$ cat src/rtl/memc3_reset_sequencer.sv
// Power-up reset sequencer for the MCB: qualifies PLL/BUFPLL lock, holds all domains
// in reset, then releases them one by one. `define MEMC3_RSTSEQ_LOSS_CNT_EN adds lock_loss_cnt.
module memc3_reset_sequencer #(
  parameter int NUM_DOMAINS    = 4,
  parameter int RST_SYNC_NUM   = 25,
  parameter int STAGGER_CYCLES = 16,
  parameter int LOCK_FILTER    = 8,
  parameter int LOCK_MODE      = 0
) (
  input  logic                   clk0,
  input  logic                   sys_rst,
  input  logic                   pll_lock,
  input  logic                   bufpll_lock,
  input  logic                   soft_rst,
  output logic [NUM_DOMAINS-1:0] rst_out,
  output logic                   async_rst,
  output logic                   seq_done,
  output logic [2:0]             seq_state
`ifdef MEMC3_RSTSEQ_LOSS_CNT_EN
  ,
  output logic [7:0]             lock_loss_cnt
`endif
);

  localparam int FILT_W  = $clog2(LOCK_FILTER + 1);
  localparam int HOLD_W  = $clog2(RST_SYNC_NUM + 1);
  localparam int REL_MAX = (NUM_DOMAINS - 1) * STAGGER_CYCLES;
  localparam int REL_W   = (REL_MAX > 0) ? $clog2(REL_MAX + 1) : 1;

  localparam logic [FILT_W-1:0] FILT_MAX  = FILT_W'(LOCK_FILTER);
  localparam logic [FILT_W-1:0] FILT_LAST = FILT_W'(LOCK_FILTER - 1);
  localparam logic [HOLD_W-1:0] HOLD_LAST = HOLD_W'(RST_SYNC_NUM - 1);
  localparam logic [REL_W-1:0]  REL_LAST  = REL_W'(REL_MAX);

  typedef enum logic [2:0] {
    WAIT_LOCK = 3'd0,
    HOLD      = 3'd1,
    RELEASE   = 3'd2,
    RUN       = 3'd3
  } state_t;

  state_t                 state, state_nxt;
  logic                   lock_q1, lock_q2, lock_s, lock_lost;
  logic                   qual, qual_nxt;
  logic [FILT_W-1:0]      filt_cnt, filt_nxt;
  logic [HOLD_W-1:0]      hold_cnt, hold_nxt;
  logic [REL_W-1:0]       rel_cnt, rel_nxt, rel_inc, rel_sel;
  logic [NUM_DOMAINS-1:0] rst_nxt, clr_mask;

  // Both lock inputs are combined first so a single synchronizer qualifies them together.
  always_ff @(posedge clk0 or posedge sys_rst) begin
    if (sys_rst) begin
      lock_q1 <= 1'b0;
      lock_q2 <= 1'b0;
    end else begin
      lock_q1 <= pll_lock & bufpll_lock;
      lock_q2 <= lock_q1;
    end
  end

  assign lock_s    = lock_q2;
  assign lock_lost = (LOCK_MODE == 1) && !lock_s;

  assign rel_inc = (rel_cnt == REL_LAST) ? rel_cnt : rel_cnt + REL_W'(1);

  // Domain i is released once the release counter reaches i*STAGGER_CYCLES.
  always_comb begin
    rel_sel  = (state == RELEASE) ? rel_inc : '0;
    clr_mask = '0;
    for (int i = 0; i < NUM_DOMAINS; i++) begin
      if (i * STAGGER_CYCLES <= int'(rel_sel)) clr_mask[i] = 1'b1;
    end
  end

  // soft_rst is a one-cycle request with no acknowledge: it is acted on only in
  // RELEASE/RUN and silently dropped elsewhere; lock loss wins over it.
  always_comb begin
    state_nxt = state;
    filt_nxt  = filt_cnt;
    hold_nxt  = hold_cnt;
    rel_nxt   = rel_cnt;
    rst_nxt   = rst_out;
    qual_nxt  = qual;
    case (state)
      WAIT_LOCK: begin
        rst_nxt = '1;
        if (!lock_s)                 filt_nxt = '0;
        else if (filt_cnt != FILT_MAX) filt_nxt = filt_cnt + FILT_W'(1);
        if (lock_s && (filt_cnt >= FILT_LAST)) begin
          state_nxt = HOLD;
          hold_nxt  = '0;
          qual_nxt  = 1'b1;
        end
      end
      HOLD: begin
        if (lock_lost) begin
          state_nxt = WAIT_LOCK;
          filt_nxt  = '0;
          rst_nxt   = '1;
          qual_nxt  = 1'b0;
        end else if (hold_cnt == HOLD_LAST) begin
          state_nxt = RELEASE;
          rel_nxt   = '0;
          rst_nxt   = rst_out & ~clr_mask;
        end else begin
          hold_nxt = hold_cnt + HOLD_W'(1);
        end
      end
      RELEASE, RUN: begin
        if (lock_lost) begin
          state_nxt = WAIT_LOCK;
          filt_nxt  = '0;
          rst_nxt   = '1;
          qual_nxt  = 1'b0;
        end else if (soft_rst) begin
          state_nxt = HOLD;
          hold_nxt  = '0;
          rst_nxt   = '1;
        end else if (state == RELEASE) begin
          if (rst_out == '0) begin
            state_nxt = RUN;
          end else begin
            rel_nxt = rel_inc;
            rst_nxt = rst_out & ~clr_mask;
          end
        end
      end
      default: begin
        state_nxt = WAIT_LOCK;
        filt_nxt  = '0;
        rst_nxt   = '1;
      end
    endcase
  end

  always_ff @(posedge clk0 or posedge sys_rst) begin
    if (sys_rst) begin
      state    <= WAIT_LOCK;
      filt_cnt <= '0;
      hold_cnt <= '0;
      rel_cnt  <= '0;
      rst_out  <= '1;
      qual     <= 1'b0;
    end else begin
      state    <= state_nxt;
      filt_cnt <= filt_nxt;
      hold_cnt <= hold_nxt;
      rel_cnt  <= rel_nxt;
      rst_out  <= rst_nxt;
      qual     <= qual_nxt;
    end
  end

  assign async_rst = sys_rst | ~qual;
  assign seq_done  = (state == RUN);
  assign seq_state = state;

`ifdef MEMC3_RSTSEQ_LOSS_CNT_EN
  logic lock_s_d, qual_seen;

  // Counts lock_s falling edges once lock has been qualified at least once.
  always_ff @(posedge clk0 or posedge sys_rst) begin
    if (sys_rst) begin
      lock_s_d      <= 1'b0;
      qual_seen     <= 1'b0;
      lock_loss_cnt <= 8'd0;
    end else begin
      lock_s_d  <= lock_s;
      qual_seen <= qual_seen | qual;
      if ((qual_seen | qual) && lock_s_d && !lock_s && (lock_loss_cnt != 8'hff))
        lock_loss_cnt <= lock_loss_cnt + 8'd1;
    end
  end
`endif

endmodule

$ cat config.mk
export PLATFORM = asap7
export DESIGN_NAME = memc3_reset_sequencer
export DESIGN_NICKNAME = d
export VERILOG_FILES = /design/src/rtl/memc3_reset_sequencer.sv
export SDC_FILE = /design/constraint.sdc
export NUM_CORES = 1
export LEC_CHECK = 0
export ABC_AREA = 1
export BUFFER_PORTS_ARGS = -buffer_cell BUFx2_ASAP7_75t_R
export CAP_MARGIN = 20
export CORE_ASPECT_RATIO = 1.4
export CORE_UTILIZATION = 55
export CORNER = WC
export CTS_CLUSTER_SIZE = 20
export DETAILED_ROUTE_END_ITERATION = 10
export GPL_TIMING_DRIVEN = 0
export PLACE_DENSITY = 0.86
export SKIP_LAST_GASP = 1
export SLEW_MARGIN = 20
export SYNTH_ARGS = -nofsm -noshare
export SYNTH_HDL_FRONTEND = slang
export SYNTH_SLANG_ARGS = --single-unit
$ cat constraint.sdc
# times in ps, capacitances in fF
create_clock -name clk0 -period 799 [get_ports clk0]
set_input_delay 79.9 -clock clk0 [delete_from_list [all_inputs] [get_ports clk0]]
set_output_delay 79.9 -clock clk0 [all_outputs]
set_load 1 [all_outputs]
**Yosys cells after proc, flatten, opt, wreduce, memory -nomap -nowiden**

Cells that the tools add are included.

- $add $sub $neg: 3
- Magnitude comparators: 4
- Eq/ne operators: 17
- Muxes and demuxes: 28
- Bitwise gates (word level): 6
- Reduce and logical (&&, ||, !) cells: 13

Operators by type and width:

| cell | number |
|---|---|
| $mux W6 | 6 |
| $mux W4 | 6 |
| $pmux W4 S2 | 2 |
| $mux W3 | 5 |
| $mux W5 | 3 |
| $pmux W5 S3 | 1 |
| $ne A2 B2 Y1 const B | 7 |
| $le A6 B6 Y1 const A | 2 |
| $ne A3 B3 Y1 const B | 4 |
| $pmux W6 S2 | 1 |
| $pmux W3 S3 | 1 |
| $reduce_and A4 Y1 | 2 |
| $add A6 B1 Y6 const B | 1 |
| $eq A3 B2 Y1 const B | 2 |
| $eq A6 B6 Y1 const B | 1 |
| $le A5 B6 Y1 const A | 1 |
| $add A5 B1 Y5 const B | 1 |
| $eq A5 B5 Y1 const B | 1 |
| $reduce_and A5 Y1 | 1 |
| $add A4 B1 Y4 const B | 1 |
| $and A4 B4 Y4 | 1 |
| $ge A4 B3 Y1 const B | 1 |
| $logic_not A4 Y1 | 1 |
| $ne A4 B4 Y1 const B | 1 |
| 14 further kinds | 18 |

- Bits in registers: 25
- Input port bits: 5
- Output and inout port bits: 9
- Word-level logic and storage cells: 79

**Longest topological paths before layout**

Gate-level depths: netlist of the first run.

- Word-level depth: 11
- Mapped depth: 8
- Depth with buffers taken out: 7

**Worst setup path after synthesis of the first run**

Ideal clock, no wire load.

- Path kind: register to register
- Start point: reg state[1], in the netlist seq_state[1]
- End point: reg rel_cnt[4]
- Library setup time: 36.2 ps
- Data arrival time: 332.9 ps
- Data required time: 762.8 ps
- Slack: 429.9 ps
- Cell stages (with the launch flop): 9
- Buffers on the path: 2
- Period minus slack after synthesis: 369.1 ps
- Cells stage by stage: DFFASRHQNx1 > BUFx6f > NOR2x2 > OAI21x1 > OR2x2 > BUFx6f > NAND2x2 > NOR2x2 > NOR2x2

- Word-level cells in the longest chain between the ends: 4
- Elaborated cells between the ends (all ways): 11
- Those cells by class: eq/ne (7); mux (1); reduce/logical (3)

RTL lines:

| what | line | text |
|---|---|---|
| start, declared | 42 | `state_t state, state_nxt;` |
| start signal, assigned | 145 | `state <= state_nxt;` |
| $eq A3 B2 Y1 (on tied branches) | 84, 119 |  |
| $reduce_or A2 Y1 | 84 | `case (state)` |
| $ne A2 B2 Y1 (no source line) or $reduce_bool A2 Y1 (tied branches) | - |  |
| $reduce_and A5 Y1 (no source line) | - |  |
| end signal, assigned | 148 | `rel_cnt <= rel_nxt;` |
| end, declared | 47 | `logic [REL_W-1:0] rel_cnt, rel_nxt, rel_inc, rel_sel;` |

Parallel ways exist; a longest one is shown, timed or not.
A chain may end at the register's enable or synchronous reset.

**Worst setup path after layout of the first run**

- Start point: reg hold_cnt[3]
- End point: reg hold_cnt[0]

- Word-level cells in the longest chain between the ends: 3

RTL lines:

| what | line | text |
|---|---|---|
| start, declared | 46 | `logic [HOLD_W-1:0] hold_cnt, hold_nxt;` |
| start signal, assigned | 147 | `hold_cnt <= hold_nxt;` |
| $eq A5 B5 Y1 | 101 | `end else if (hold_cnt == HOLD_LAST) begin` |
| $ne A2 B2 Y1 (no source line) | - |  |
| $reduce_and A4 Y1 (no source line) | - |  |

Every way passes these cells.

==> results of run 1 <==
-- cell usage in the layout, fill, tap and decap left out, drive strengths merged --
master,n
AND2,7
OAI22,1
AO21,9
NAND3,6
BUF,21
NOR2,15
OR4,1
OA21,3
NAND2,22
DFFASRHQN,24
OR2,3
OR3,2
XNOR2,1
INV,33
AOI22,2
AND3,4
NOR3,1
AND4,3
AOI21,6
TIELO,1
AO31,1
OAI21,20
TIEHI,24
-- power by group --
group	internal, mW	switching (mW)
clock	0.00351	0.00865
combinational	0.0198	0.0272
sequential	0.0317	0.00818
-- routing by layer --
layer	up-vias	global-route usage [%]	share of wire (%)
M1	592	-	-
M2	809	12.3	34
M3	52	14.1	58
M4	11	1.24	5.5
M5	0	1.78	1.8
M6	0	0	0
M7	-	0	0
-- worst register-to-register path, stage delays in order, from the launching register on --
cell and delay [ps]:
DFFASRHQNx1 120, INVx1 42, NAND2x1 22, NOR2x1 50
AOI21x1 42, NAND2x1 54, OA21x2 51
-- logic make-up after synthesis --
family | count (synthesis) | share of synthesized area [%]
compound gates | 42 | 21.2
xor+xnor | 1 | 0.708
buf+inv | 37 | 8.76
flops | 24 | 40.2
other cells | 2 | 0.386
simple gates | 64 | 28.8
-- sequential cells by signal, indices dropped and copies added, names as in the netlist --
name and cells:
hold_cnt 5, filt_cnt 4, rel_cnt 6, seq_state 2
qual 1, rst_out 4, lock_q1 1, lock_q2 1
-- worst max-delay path by stage --
stage | start | end | slack (ps) | cells after the start
after CTS | hold_cnt[3] | hold_cnt[0] | 402 | 6
after floorplan | seq_state[1] | rel_cnt[4] | 430 | 8
after global routing | filt_cnt[0] | hold_cnt[0] | 389 | 5
after global placement | hold_cnt[3] | hold_cnt[0] | 412 | 6
final | hold_cnt[3] | hold_cnt[0] | 400 | 6
after detailed placement | hold_cnt[3] | hold_cnt[0] | 407 | 6
-- per-stage QoR --
step                      hold WS, ps  instance area [sq um]
after detailed placement         73.2                   26.3
after floorplan                  67.2                   23.6
final                            10.3                   26.6
after global placement           68.5                   26.1
after global routing             7.68                   26.6
after CTS                        10.5                   26.6
-- area by class of cell --
class / count / area [sq um] / area share (%)
multi-input combinational: 107 / 11.5 / 43.2
sequential: 24 / 9.10 / 34.3
tap: 54 / 1.57 / 5.93
inverter: 32 / 1.47 / 5.55
tie: 25 / 1.09 / 4.12
timing repair buffer: 13 / 1.02 / 3.84
buffer: 5 / 0.525 / 1.98
clock buffer: 3 / 0.219 / 0.824
clock inverter: 1 / 0.0729 / 0.275
==> summary.txt, run 1 <==
Run status
  – Status: finished clean

STA
  – Slew Limit Fails: 0
  – Setup_tns: 0 ps
  – Final setup viols: 0
  – Slew HR: between 60% and 70%
  – Final hold vios: 0
  – Setup ws final: 400 ps
  – RSZ-0062 raised after global routing: false
  – Fin crit period: 399 ps
  – Tcrit/Tclk final: 50.0%
  – Max Fclk: 2.50 GHz
  – Worst-Margin Slew: between 90 and 100 ps
  – Clock Skew: 8.75 ps

Cells and area
  – # fillers: 211
  – Final nets: between 200 and 250
  – Post-route insts no fill: 264
  – ANT cells: 0
  – Final Core Density: around two thirds
  – Share of post-route cells with drive strength above 1: 22.9%
  – Layout area overhead: 17.3%

Route
  – M2 Routed Length: 112 microns
  – Via count: 1464
  – Vias per inst: between 5 and 6
  – WL M4: 18 microns
  – Initial drt markers: 23
  – DRC violation count after routing: 0
  – M3 WL: 188 microns
  – Antenna Nets Post-Route: 0
  – DR WL/cell: approximately 1.2 microns
  – Drt pass-1 iters: 3
  – Post-Route WL: 325 microns

Worst setup path
  – Crit path kind: reg2reg
  – Critical Path RT: 856 ps
  – CP endpoint kind: flop
  – Worst r2r dst: hold_cnt[0]
  – Crit Path Max Fanout: 5
  – R2R depth: 6
  – Worst r2r src: hold_cnt[3]
  – Data arrival, critical path: between 400 and 500 ps
  – Crit-path slowest cell: DFFASRHQNx1
  – R2R setup slack: 400 ps
  – Crit-path leading delay family: simple AND/OR/NAND/NOR gates
  – CP Launch Type: flop
  – Worst Path Buf+Inv: 1
  – CP most frequent cell: NAND2x1
  – Critical Path, Cell by Cell: INVx1, NAND2x1, NOR2x1, AOI21x1, NAND2x1, OA21x2
  – Crit path largest cell delay: around 120 ps

Logic synthesis
  – Top-count cell post-synth: INVx1
  – Synth top cells by count: INVx1, DFFASRHQNx1, NAND2x1, OAI21x1, NOR2x1
  – Async S/R FF share, synth: 100%
  – Yosys top cell area share: 40.2%
  – Synth Area per Inst: 0.133 sq um
  – Synth Cell Area: roughly 23 sq um
  – Area contributors post-synth: DFFASRHQNx1, OAI21x1, NAND2x1
  – Synth warnings: 1
  – Sequential fraction of the synthesis area: 40.2%
  – #FFs+latches synth: 24
  – Yosys cell types: 28
  – Cell count after synthesis: 170
  – Area leader, netlist: DFFASRHQNx1
  – Ys flop type: DFFASRHQNx1

Power
  – Peak supply drop: 1.58 mV
  – Pwr Density: 3750 mW/mm^2
  – Leakage: 268 nW
  – Total Power: 99.4 uW

Placed design
  – Placed cells: 260
  – Port Buffers: 12
  – Dpl hpwl: 272 microns
  – Post-place setup slack: between 400 and 500 ps
  – GPL Wtd Cong: 0.522

Clock network
  – Deepest clock path buffer count: 2
  – Post-CTS sizing: 0
  – Clock transition at path regs: 67 ps
  – TritonCTS Sinks: 24
  – CTS H-tree depth: 1
  – CTS tree: built
  – Number of hold buffers added after cts: 0
  – CTS Buf Count: 3
  – Postcts setup bufs: 0
  – Later-pin clock latency in the skew report: around 75 ps
  – CTS Root Buffer Type: BUFx2

Floorplan
  – CORE AREA: 39.0 sq um
  – Die area: about 70 sq um
  – Die X: 7.42 microns
  – Cell row count: 27
  – IO Count: 14
  – Initial core utilization: 58.1%
  – Die height: about 9.6 microns

GRT
  – Tot GR Track Use: 6.13%
  – Vias in the first global route: 1439
  – First-pass GRT wire length: 588 microns
  – Largest net degree at the start of global routing: 15
  – Grt total ovfl: 0

Flow run
  – Total of max-cap violations: 0

Worst hold path
  – Worst hold path class: in2async
Note: power is estimated with default switching activity, not from simulation.
==> run 2: changes to the inputs <==
--- a/config.mk
+++ b/config.mk
@@ -5,16 +5,16 @@
 export SDC_FILE = /design/constraint.sdc
 export NUM_CORES = 1
 export LEC_CHECK = 0
-export ABC_AREA = 1
+export ABC_AREA = 0
 export BUFFER_PORTS_ARGS = -buffer_cell BUFx2_ASAP7_75t_R
 export CAP_MARGIN = 20
 export CORE_ASPECT_RATIO = 1.4
-export CORE_UTILIZATION = 55
+export CORE_UTILIZATION = 53
 export CORNER = WC
 export CTS_CLUSTER_SIZE = 20
 export DETAILED_ROUTE_END_ITERATION = 10
 export GPL_TIMING_DRIVEN = 0
-export PLACE_DENSITY = 0.86
+export PLACE_DENSITY = 0.87
 export SKIP_LAST_GASP = 1
 export SLEW_MARGIN = 20
 export SYNTH_ARGS = -nofsm -noshare
==> constraint.sdc (replaced) <==
# times in ps, capacitances in fF
create_clock -name clk0 -period 360 [get_ports clk0]
set_input_delay 36 -clock clk0 [delete_from_list [all_inputs] [get_ports clk0]]
set_output_delay 36 -clock clk0 [all_outputs]
set_load 1 [all_outputs]
==> summary.txt, run 2 <==
GRT
  – Grt total ovfl: 0 (unchanged)
  – Vias in the first global route: 1457 (+1.3%)
  – Tot GR Track Use: 6.71% (+0.58 points)
  – Largest net degree at the start of global routing: 14 (-1)
  – First-pass GRT wire length: 597 microns (+1.5%)

Logic synthesis
  – Top-count cell post-synth: INVx1
  – Async S/R FF share, synth: 100% (unchanged)
  – Area leader, netlist: DFFASRHQNx1
  – Synth Area per Inst: 0.137 sq um (+3.0%)
  – Yosys cell types: 34 (+21%)
  – Synth top cells by count: INVx1, DFFASRHQNx1, OAI21x1, OR3x1
  – Area contributors post-synth: DFFASRHQNx1, OAI21x1, INVx1
  – Yosys top cell area share: 44.5% (+4.3 points)
  – Synth Cell Area: 20.4 sq um (-9.7%)
  – Ys flop type: DFFASRHQNx1
  – Cell count after synthesis: 149 (-12%)
  – Synth warnings: 1 (unchanged)
  – Sequential fraction of the synthesis area: 44.5% (+4.3 points)
  – #FFs+latches synth: 24 (unchanged)

STA
  – Max Fclk: 2.58 GHz (+2.9%)
  – Clock Skew: 6.63 ps (-2.12 ps)
  – RSZ-0062 raised after global routing: true
  – Worst-Margin Slew: 91.3 ps (-6.97 ps)
  – Tcrit/Tclk final: 108% (+58 points)
  – Setup_tns: -171 ps (-171 ps)
  – Final setup viols: 10 (+10)
  – Fin crit period: 388 ps (-11.3 ps)
  – Setup ws final: -28.1 ps (-428 ps)
  – Final hold vios: 0 (unchanged)
  – Slew HR: 71.5% (+2.2 points)
  – Slew Limit Fails: 0 (unchanged)

Route
  – DR WL/cell: 1.43 microns (+16%)
  – Drt pass-1 iters: 2 (-1)
  – Post-Route WL: 385 microns (+18%)
  – Antenna Nets Post-Route: 0 (unchanged)
  – DRC violation count after routing: 0 (unchanged)
  – Initial drt markers: 36 (+57%)
  – Via count: 1625 (+11%)
  – Vias per inst: 6.04 (+8.9%)

Power
  – Pwr Density: 11200 mW/mm^2 (+200%)
  – Peak supply drop: 5.10 mV (+220%)
  – Leakage: 285 nW (+6.4%)

Run status
  – Status: complete, but fails checks
  – Failing checks: negative setup slack

Placed design
  – GPL Wtd Cong: 0.533 (+2.0%)
  – Port Buffers: 12 (unchanged)
  – Placed inst area: 24.0 sq um (-8.4%)
  – Dpl hpwl: 267 microns (-1.8%)

Floorplan
  – Die height: 9.35 microns (-2.5%)
  – Die area: 67.7 sq um (-4.8%)
  – IO Count: 14 (unchanged)
  – Initial core utilization: 56.2% (-1.9 points)
  – Die X: 7.25 microns (-2.3%)
  – CORE AREA: 36.4 sq um (-6.6%)
  – Cell row count: 26 (-3.7%)

Worst hold path
  – Hold path startpoint: pll_lock
  – WHS Path Cells: 3
  – Hold endpoint: lock_q1
  – Worst hold path class: in2reg

Clock network
  – CTS Root Buffer Type: BUFx2
  – Later-pin clock latency in the skew report: 69 ps (-6 ps)
  – TritonCTS Sinks: 24 (unchanged)
  – CTS Buf Count: 3 (unchanged)
  – Deepest clock path buffer count: 2 (unchanged)
  – Clock transition at path regs: 55 ps (-12 ps)
  – CTS H-tree depth: 1 (unchanged)
  – CTS tree: built

Worst setup path
  – CP Launch Type: flop
  – Crit-path slowest cell: DFFASRHQNx1
  – Critical Path, Cell by Cell: OR4x2, OA21x2, OR3x1, OR3x1, OAI21x1
  – R2R setup slack: -28 ps (-428 ps)
  – Crit Path Max Fanout: 5 (unchanged)
  – Data arrival, critical path: 433 ps (-23 ps)
  – Crit path kind: reg2reg
  – CP endpoint kind: flop
  – Worst r2r src: rel_cnt[2]
  – R2R depth: 5 (-1)
  – CP most frequent cell: OR3x1
  – Crit path largest cell delay: 127 ps (+7 ps)
  – Worst Path Buf+Inv: 0 (-1)
  – Worst r2r dst: rel_cnt[5]
  – Crit-path leading delay family: simple AND/OR/NAND/NOR gates
  – Critical Path RT: 405 ps (-451 ps)

Flow run
  – Total of max-cap violations: 0 (unchanged)

Cells and area
  – Biggest regs: rel_cnt: 6 flops, hold_cnt: 5 flops
  – Final nets: 224 (+3.7%)
  – Layout area overhead: 31.5%
  – Design area: 26.9 sq um (+1.3%)
  – # fillers: 179 (-15%)
  – Most frequent cells in the layout: BUFx2, DFFASRHQNx1, TIEHIx1
  – Share of post-route cells with drive strength above 1: 40.1% (+17 points)
  – Largest register FFs: 6 (unchanged)
  – Top reg by flops: rel_cnt
  – Most common cell after layout, fill and taps aside: BUFx2
  – ANT cells: 0 (unchanged)
run 2: metrics by stage:
| stage | utilization (%) | cells | hold WS [ps] | total power [mW] | setup slack, ps |
|---|---|---|---|---|---|
| final | 73.9 | 269 | 11.4 | 0.302 | -28.1 |
| after global routing | 73.9 | 269 | 6.34 | 0.312 | -34.7 |
| after CTS | 72.7 | 265 | 0.374 | 0.296 | -34.3 |
| after detailed placement | 66.1 | 237 | 64.0 | 0.249 | -77.2 |
| after global placement | 65.6 | 236 | 68.2 | 0.244 | -69.0 |
| after floorplan | - | 172 | 43.5 | 0.230 | -54.4 |
run 2: what timing repair did:
item                                   CTS  global route
setup endpoints to repair               13            13
endpoints found under the hold margin   12             7
gates resized for setup                 10             3
hold buffers                             3             1
setup buffers                           22             8
pin swaps                               12            15
run 2: cells by family (layout without fill, tap and decap cells):
kind of cell           after synthesis  after routing  synth area share [%]
AO/OA/AOI/OAI                       45             45                  24.7
XOR/XNOR                             1              1                 0.785
buffers and inverters               35             80                  10.4
flip-flops                          24             24                  44.5
other                                2             25                 0.428
AND/OR/NAND/NOR                     42             42                  19.2
run 2: how the worst max path moves through the flow:
stage                            from     endpoint  slack (ps)  cells past startpoint
after floorplan           filt_cnt[1]  hold_cnt[3]         -54                      7
after global placement    filt_cnt[1]  hold_cnt[3]         -69                      7
after detailed placement  filt_cnt[1]  hold_cnt[3]         -77                      7
after CTS                 filt_cnt[1]  hold_cnt[3]         -34                      7
after global routing       rel_cnt[2]   rel_cnt[5]         -35                      5
final                      rel_cnt[2]   rel_cnt[5]         -28                      5
run 2: final cells by class:
type	instances	area (sq um)	share of cell area, %
tie cells	25	1.09	4.07
well taps	52	1.52	5.64
plain buffers	4	0.510	1.90
clock buffers	3	0.219	0.813
inverters	26	1.20	4.45
repair buffers	47	3.75	13.9
multi-input cells	88	9.51	35.4
flip-flops and latches	24	9.10	33.8
run 2: worst min-delay path: cells and delay by family:
family                 cells  cell delay [ps]
buffers and inverters      2               49
AND/OR/NAND/NOR            1               28
run 2: routing by layer:
| metal | global-route usage, % | part of all wire (%) | wire length [microns] |
|---|---|---|---|
| M3 | 15.6 | 57 | 218 |
| M5 | 1.83 | 1.6 | 6 |
| M2 | 13.0 | 32 | 124 |
| M4 | 1.65 | 9.4 | 36 |
| M6 | 0 | 0 | 0 |
| M7 | 0 | 0 | 0 |
run 2: report_power, final:
part | total [mW] | internal (mW) | leakage, nW | switching (mW)
logic | 0.175 | 0.0903 | 225 | 0.0846
registers | 0.104 | 0.0859 | 57.5 | 0.0182
clock network | 0.0230 | 0.00678 | 2.83 | 0.0162
total | 0.302 | 0.183 | 285 | 0.119
==> run 3: changes to the inputs <==
==> constraint.sdc (replaced) <==
# times in ps, capacitances in fF
create_clock -name clk0 -period 310 [get_ports clk0]
set_input_delay 31 -clock clk0 [delete_from_list [all_inputs] [get_ports clk0]]
set_output_delay 31 -clock clk0 [all_outputs]
set_load 1 [all_outputs]
==> summary.txt, run 3 (same netlist as run 2, synthesis figures left out) <==
Run status
  – Status: complete, but fails checks
  – Failing checks: negative setup slack

Cells and area
  – Most common cell after layout, fill and taps aside: BUFx2
  – Final nets: 242 (+8.0%)
  – ANT cells: 0 (unchanged)
  – Layout area overhead: 42.4%
  – Largest register FFs: 6 (unchanged)
  – Design area: 29.1 sq um (+8.2%)
  – Final Core Density: 80.0% (+6.1 points)
  – Most frequent cells in the layout: BUFx2, DFFASRHQNx1, TIEHIx1
  – Share of post-route cells with drive strength above 1: 46.2% (+6.1 points)
  – Top reg by flops: rel_cnt
  – Biggest regs: rel_cnt: 6 flops, hold_cnt: 5 flops
  – Post-route insts no fill: 288 (+7.1%)

Worst setup path
  – CP most frequent cell: OR3x1
  – Crit-path slowest cell: DFFASRHQNx1
  – Crit path kind: reg2reg
  – Critical Path, Cell by Cell: OR3x1, AO21x2, AO221x1, BUFx6f, OR3x1, AOI21x1
  – Data arrival, critical path: 439 ps (+6 ps)
  – Crit path largest cell delay: 111 ps (-15 ps)
  – CP Launch Type: flop
  – Critical Path RT: 361 ps (-44 ps)
  – CP endpoint kind: flop
  – Crit Path Max Fanout: 6 (+1)

GRT
  – Largest net degree at the start of global routing: 16 (+2)
  – Vias in the first global route: 1565 (+7.4%)
  – Grt total ovfl: 0 (unchanged)
  – Tot GR Track Use: 7.74% (+1.0 points)
  – First-pass GRT wire length: 687 microns (+15%)

Floorplan
  – Cell row count: 26 (unchanged)
  – IO Count: 14 (unchanged)
  – Die X: 7.25 microns (unchanged)
  – Initial core utilization: 56.2% (unchanged)
  – CORE AREA: 36.4 sq um (unchanged)
  – Die height: 9.35 microns (unchanged)
  – Die area: 67.7 sq um (unchanged)

STA
  – Clock Skew: 9.05 ps (+2.42 ps)
  – Fin crit period: 388 ps (+0.0389 ps)
  – Tcrit/Tclk final: 125% (+17 points)
  – Slew HR: 67.5% (-4.0 points)
  – Slew Limit Fails: 0 (unchanged)
  – Worst-Margin Slew: 104 ps (+12.8 ps)
  – Setup ws final: -78.1 ps (-50.0 ps)
  – Final worst hold slack: 21.7 ps (+10.2 ps)
  – Final setup viols: 22 (+12)
  – Final hold vios: 0 (unchanged)
  – Max Fclk: 2.58 GHz (about the same)
  – Setup_tns: -1215 ps (-1044 ps)
  – RSZ-0062 raised after global routing: true

Placed design
  – Post-place setup slack: -121 ps (-44.2 ps)
  – Dpl hpwl: 270 microns (+1.3%)
  – Placed cells: 237 (unchanged)
  – GPL Wtd Cong: 0.519 (-2.6%)
  – Placed inst area: 24.2 sq um (+0.55%)
  – Port Buffers: 12 (unchanged)

Power
  – Clock network power share: 9.7% (+2.1 points)
  – Switching share of total power: 38.8% (-0.61 points)
  – Reg power frac: 30.7% (-3.7 points)
  – Total Power: 393 uW (+30%)
  – Pwr Density: 13500 mW/mm^2 (+20%)
  – Cell Int Power: 240 uW (+31%)
  – Comb pwr share: 59.5% (+1.5 points)
  – Switching pwr: 152 uW (+28%)
  – Leakage: 339 nW (+19%)
  – Peak supply drop: 6.90 mV (+35%)

Clock network
  – Clock transition at path regs: 66 ps (+11 ps)
  – CTS Root Buffer Type: BUFx2
  – CTS tree: built
  – CTS H-tree depth: 1 (unchanged)
  – TritonCTS Sinks: 24 (unchanged)
  – Later-pin clock latency in the skew report: 75 ps (+5 ps)
  – CTS Buf Count: 3 (unchanged)
  – Deepest clock path buffer count: 2 (unchanged)

Flow run
  – Total of max-cap violations: 0 (unchanged)

Route
  – Vias per inst: 6.00 (-0.73%)
  – DR WL/cell: 1.66 microns (+16%)
  – Drt pass-1 iters: 4 (+2)
  – DRC violation count after routing: 0 (unchanged)
  – Post-Route WL: 479 microns (+24%)
  – Via count: 1727 (+6.3%)
  – Antenna Nets Post-Route: 0 (unchanged)
  – Initial drt markers: 27 (-25%)

Worst hold path
  – Worst hold path class: in2async
run 3: changes by cell type in the layout (fill, tap and decap cells not counted), moves of 2 or more:
cell / change
BUFx6f: +5
BUFx3: +7
NAND2x1: -2
BUFx2: +5
NAND2x2: +2
run 3: final cells by class:
class | instances | area, sq um
fill | 142 | 7.29
tie | 25 | 1.09
multi-input combinational | 88 | 9.68
clock buffer | 4 | 0.394
sequential | 24 | 9.10
timing repair buffer | 64 | 5.48
buffer | 5 | 0.598
tap | 52 | 1.52
inverter | 26 | 1.24
run 3: final timing paths:
path                             startpoint      endpoint  slack [ps]  cells after the start
worst max-delay path            filt_cnt[2]   hold_cnt[2]         -78                      6
worst min-delay path                sys_rst  seq_state[1]          22                      4
worst max register to register  filt_cnt[2]   hold_cnt[2]         -78                      6
worst min register to register      lock_q1       lock_q2          70                      1
max in group asynchronous           sys_rst    rst_out[1]         180                      5
min in group clk0                  soft_rst  seq_state[1]          24                      4
run 3: power groups by stage:
stage / clock network, mW / registers [mW] / logic, mW
3_5_place_dp: 0 / 0.130 / 0.163
5_1_grt: 0.0404 / 0.122 / 0.242
6_report: 0.0383 / 0.121 / 0.234
2_1_floorplan: 0 / 0.126 / 0.144
4_1_cts: 0.0379 / 0.122 / 0.194
3_3_place_gp: 0 / 0.128 / 0.159
run 3: critical path: cells and delay by family, from the launching register on:
family	cells	cell delay, ps
flip-flops	1	111
AND/OR/NAND/NOR	2	104
buffers and inverters	1	34
AO/OA/AOI/OAI	3	116
run 3: layer usage:
layer	vias up	share of wire, %	global-route usage [%]	wire [microns]
M1	658	-	-	-
M2	942	29	14.7	140
M7	-	0	0	0
M6	0	0	0	0
M3	113	62	18.4	295
M4	14	6.9	1.77	33
M5	0	2.1	2.13	10
run 3: timing repair:
| action | 4_1_cts | 5_1_grt |
|---|---|---|
| setup buffers | 21 | 25 |
| hold buffers | 5 | 2 |
| setup endpoints to repair | 21 | 23 |
| hold endpoints to repair | 15 | 2 |
| pin swaps | 14 | 22 |
| gates resized for setup | 16 | 17 |
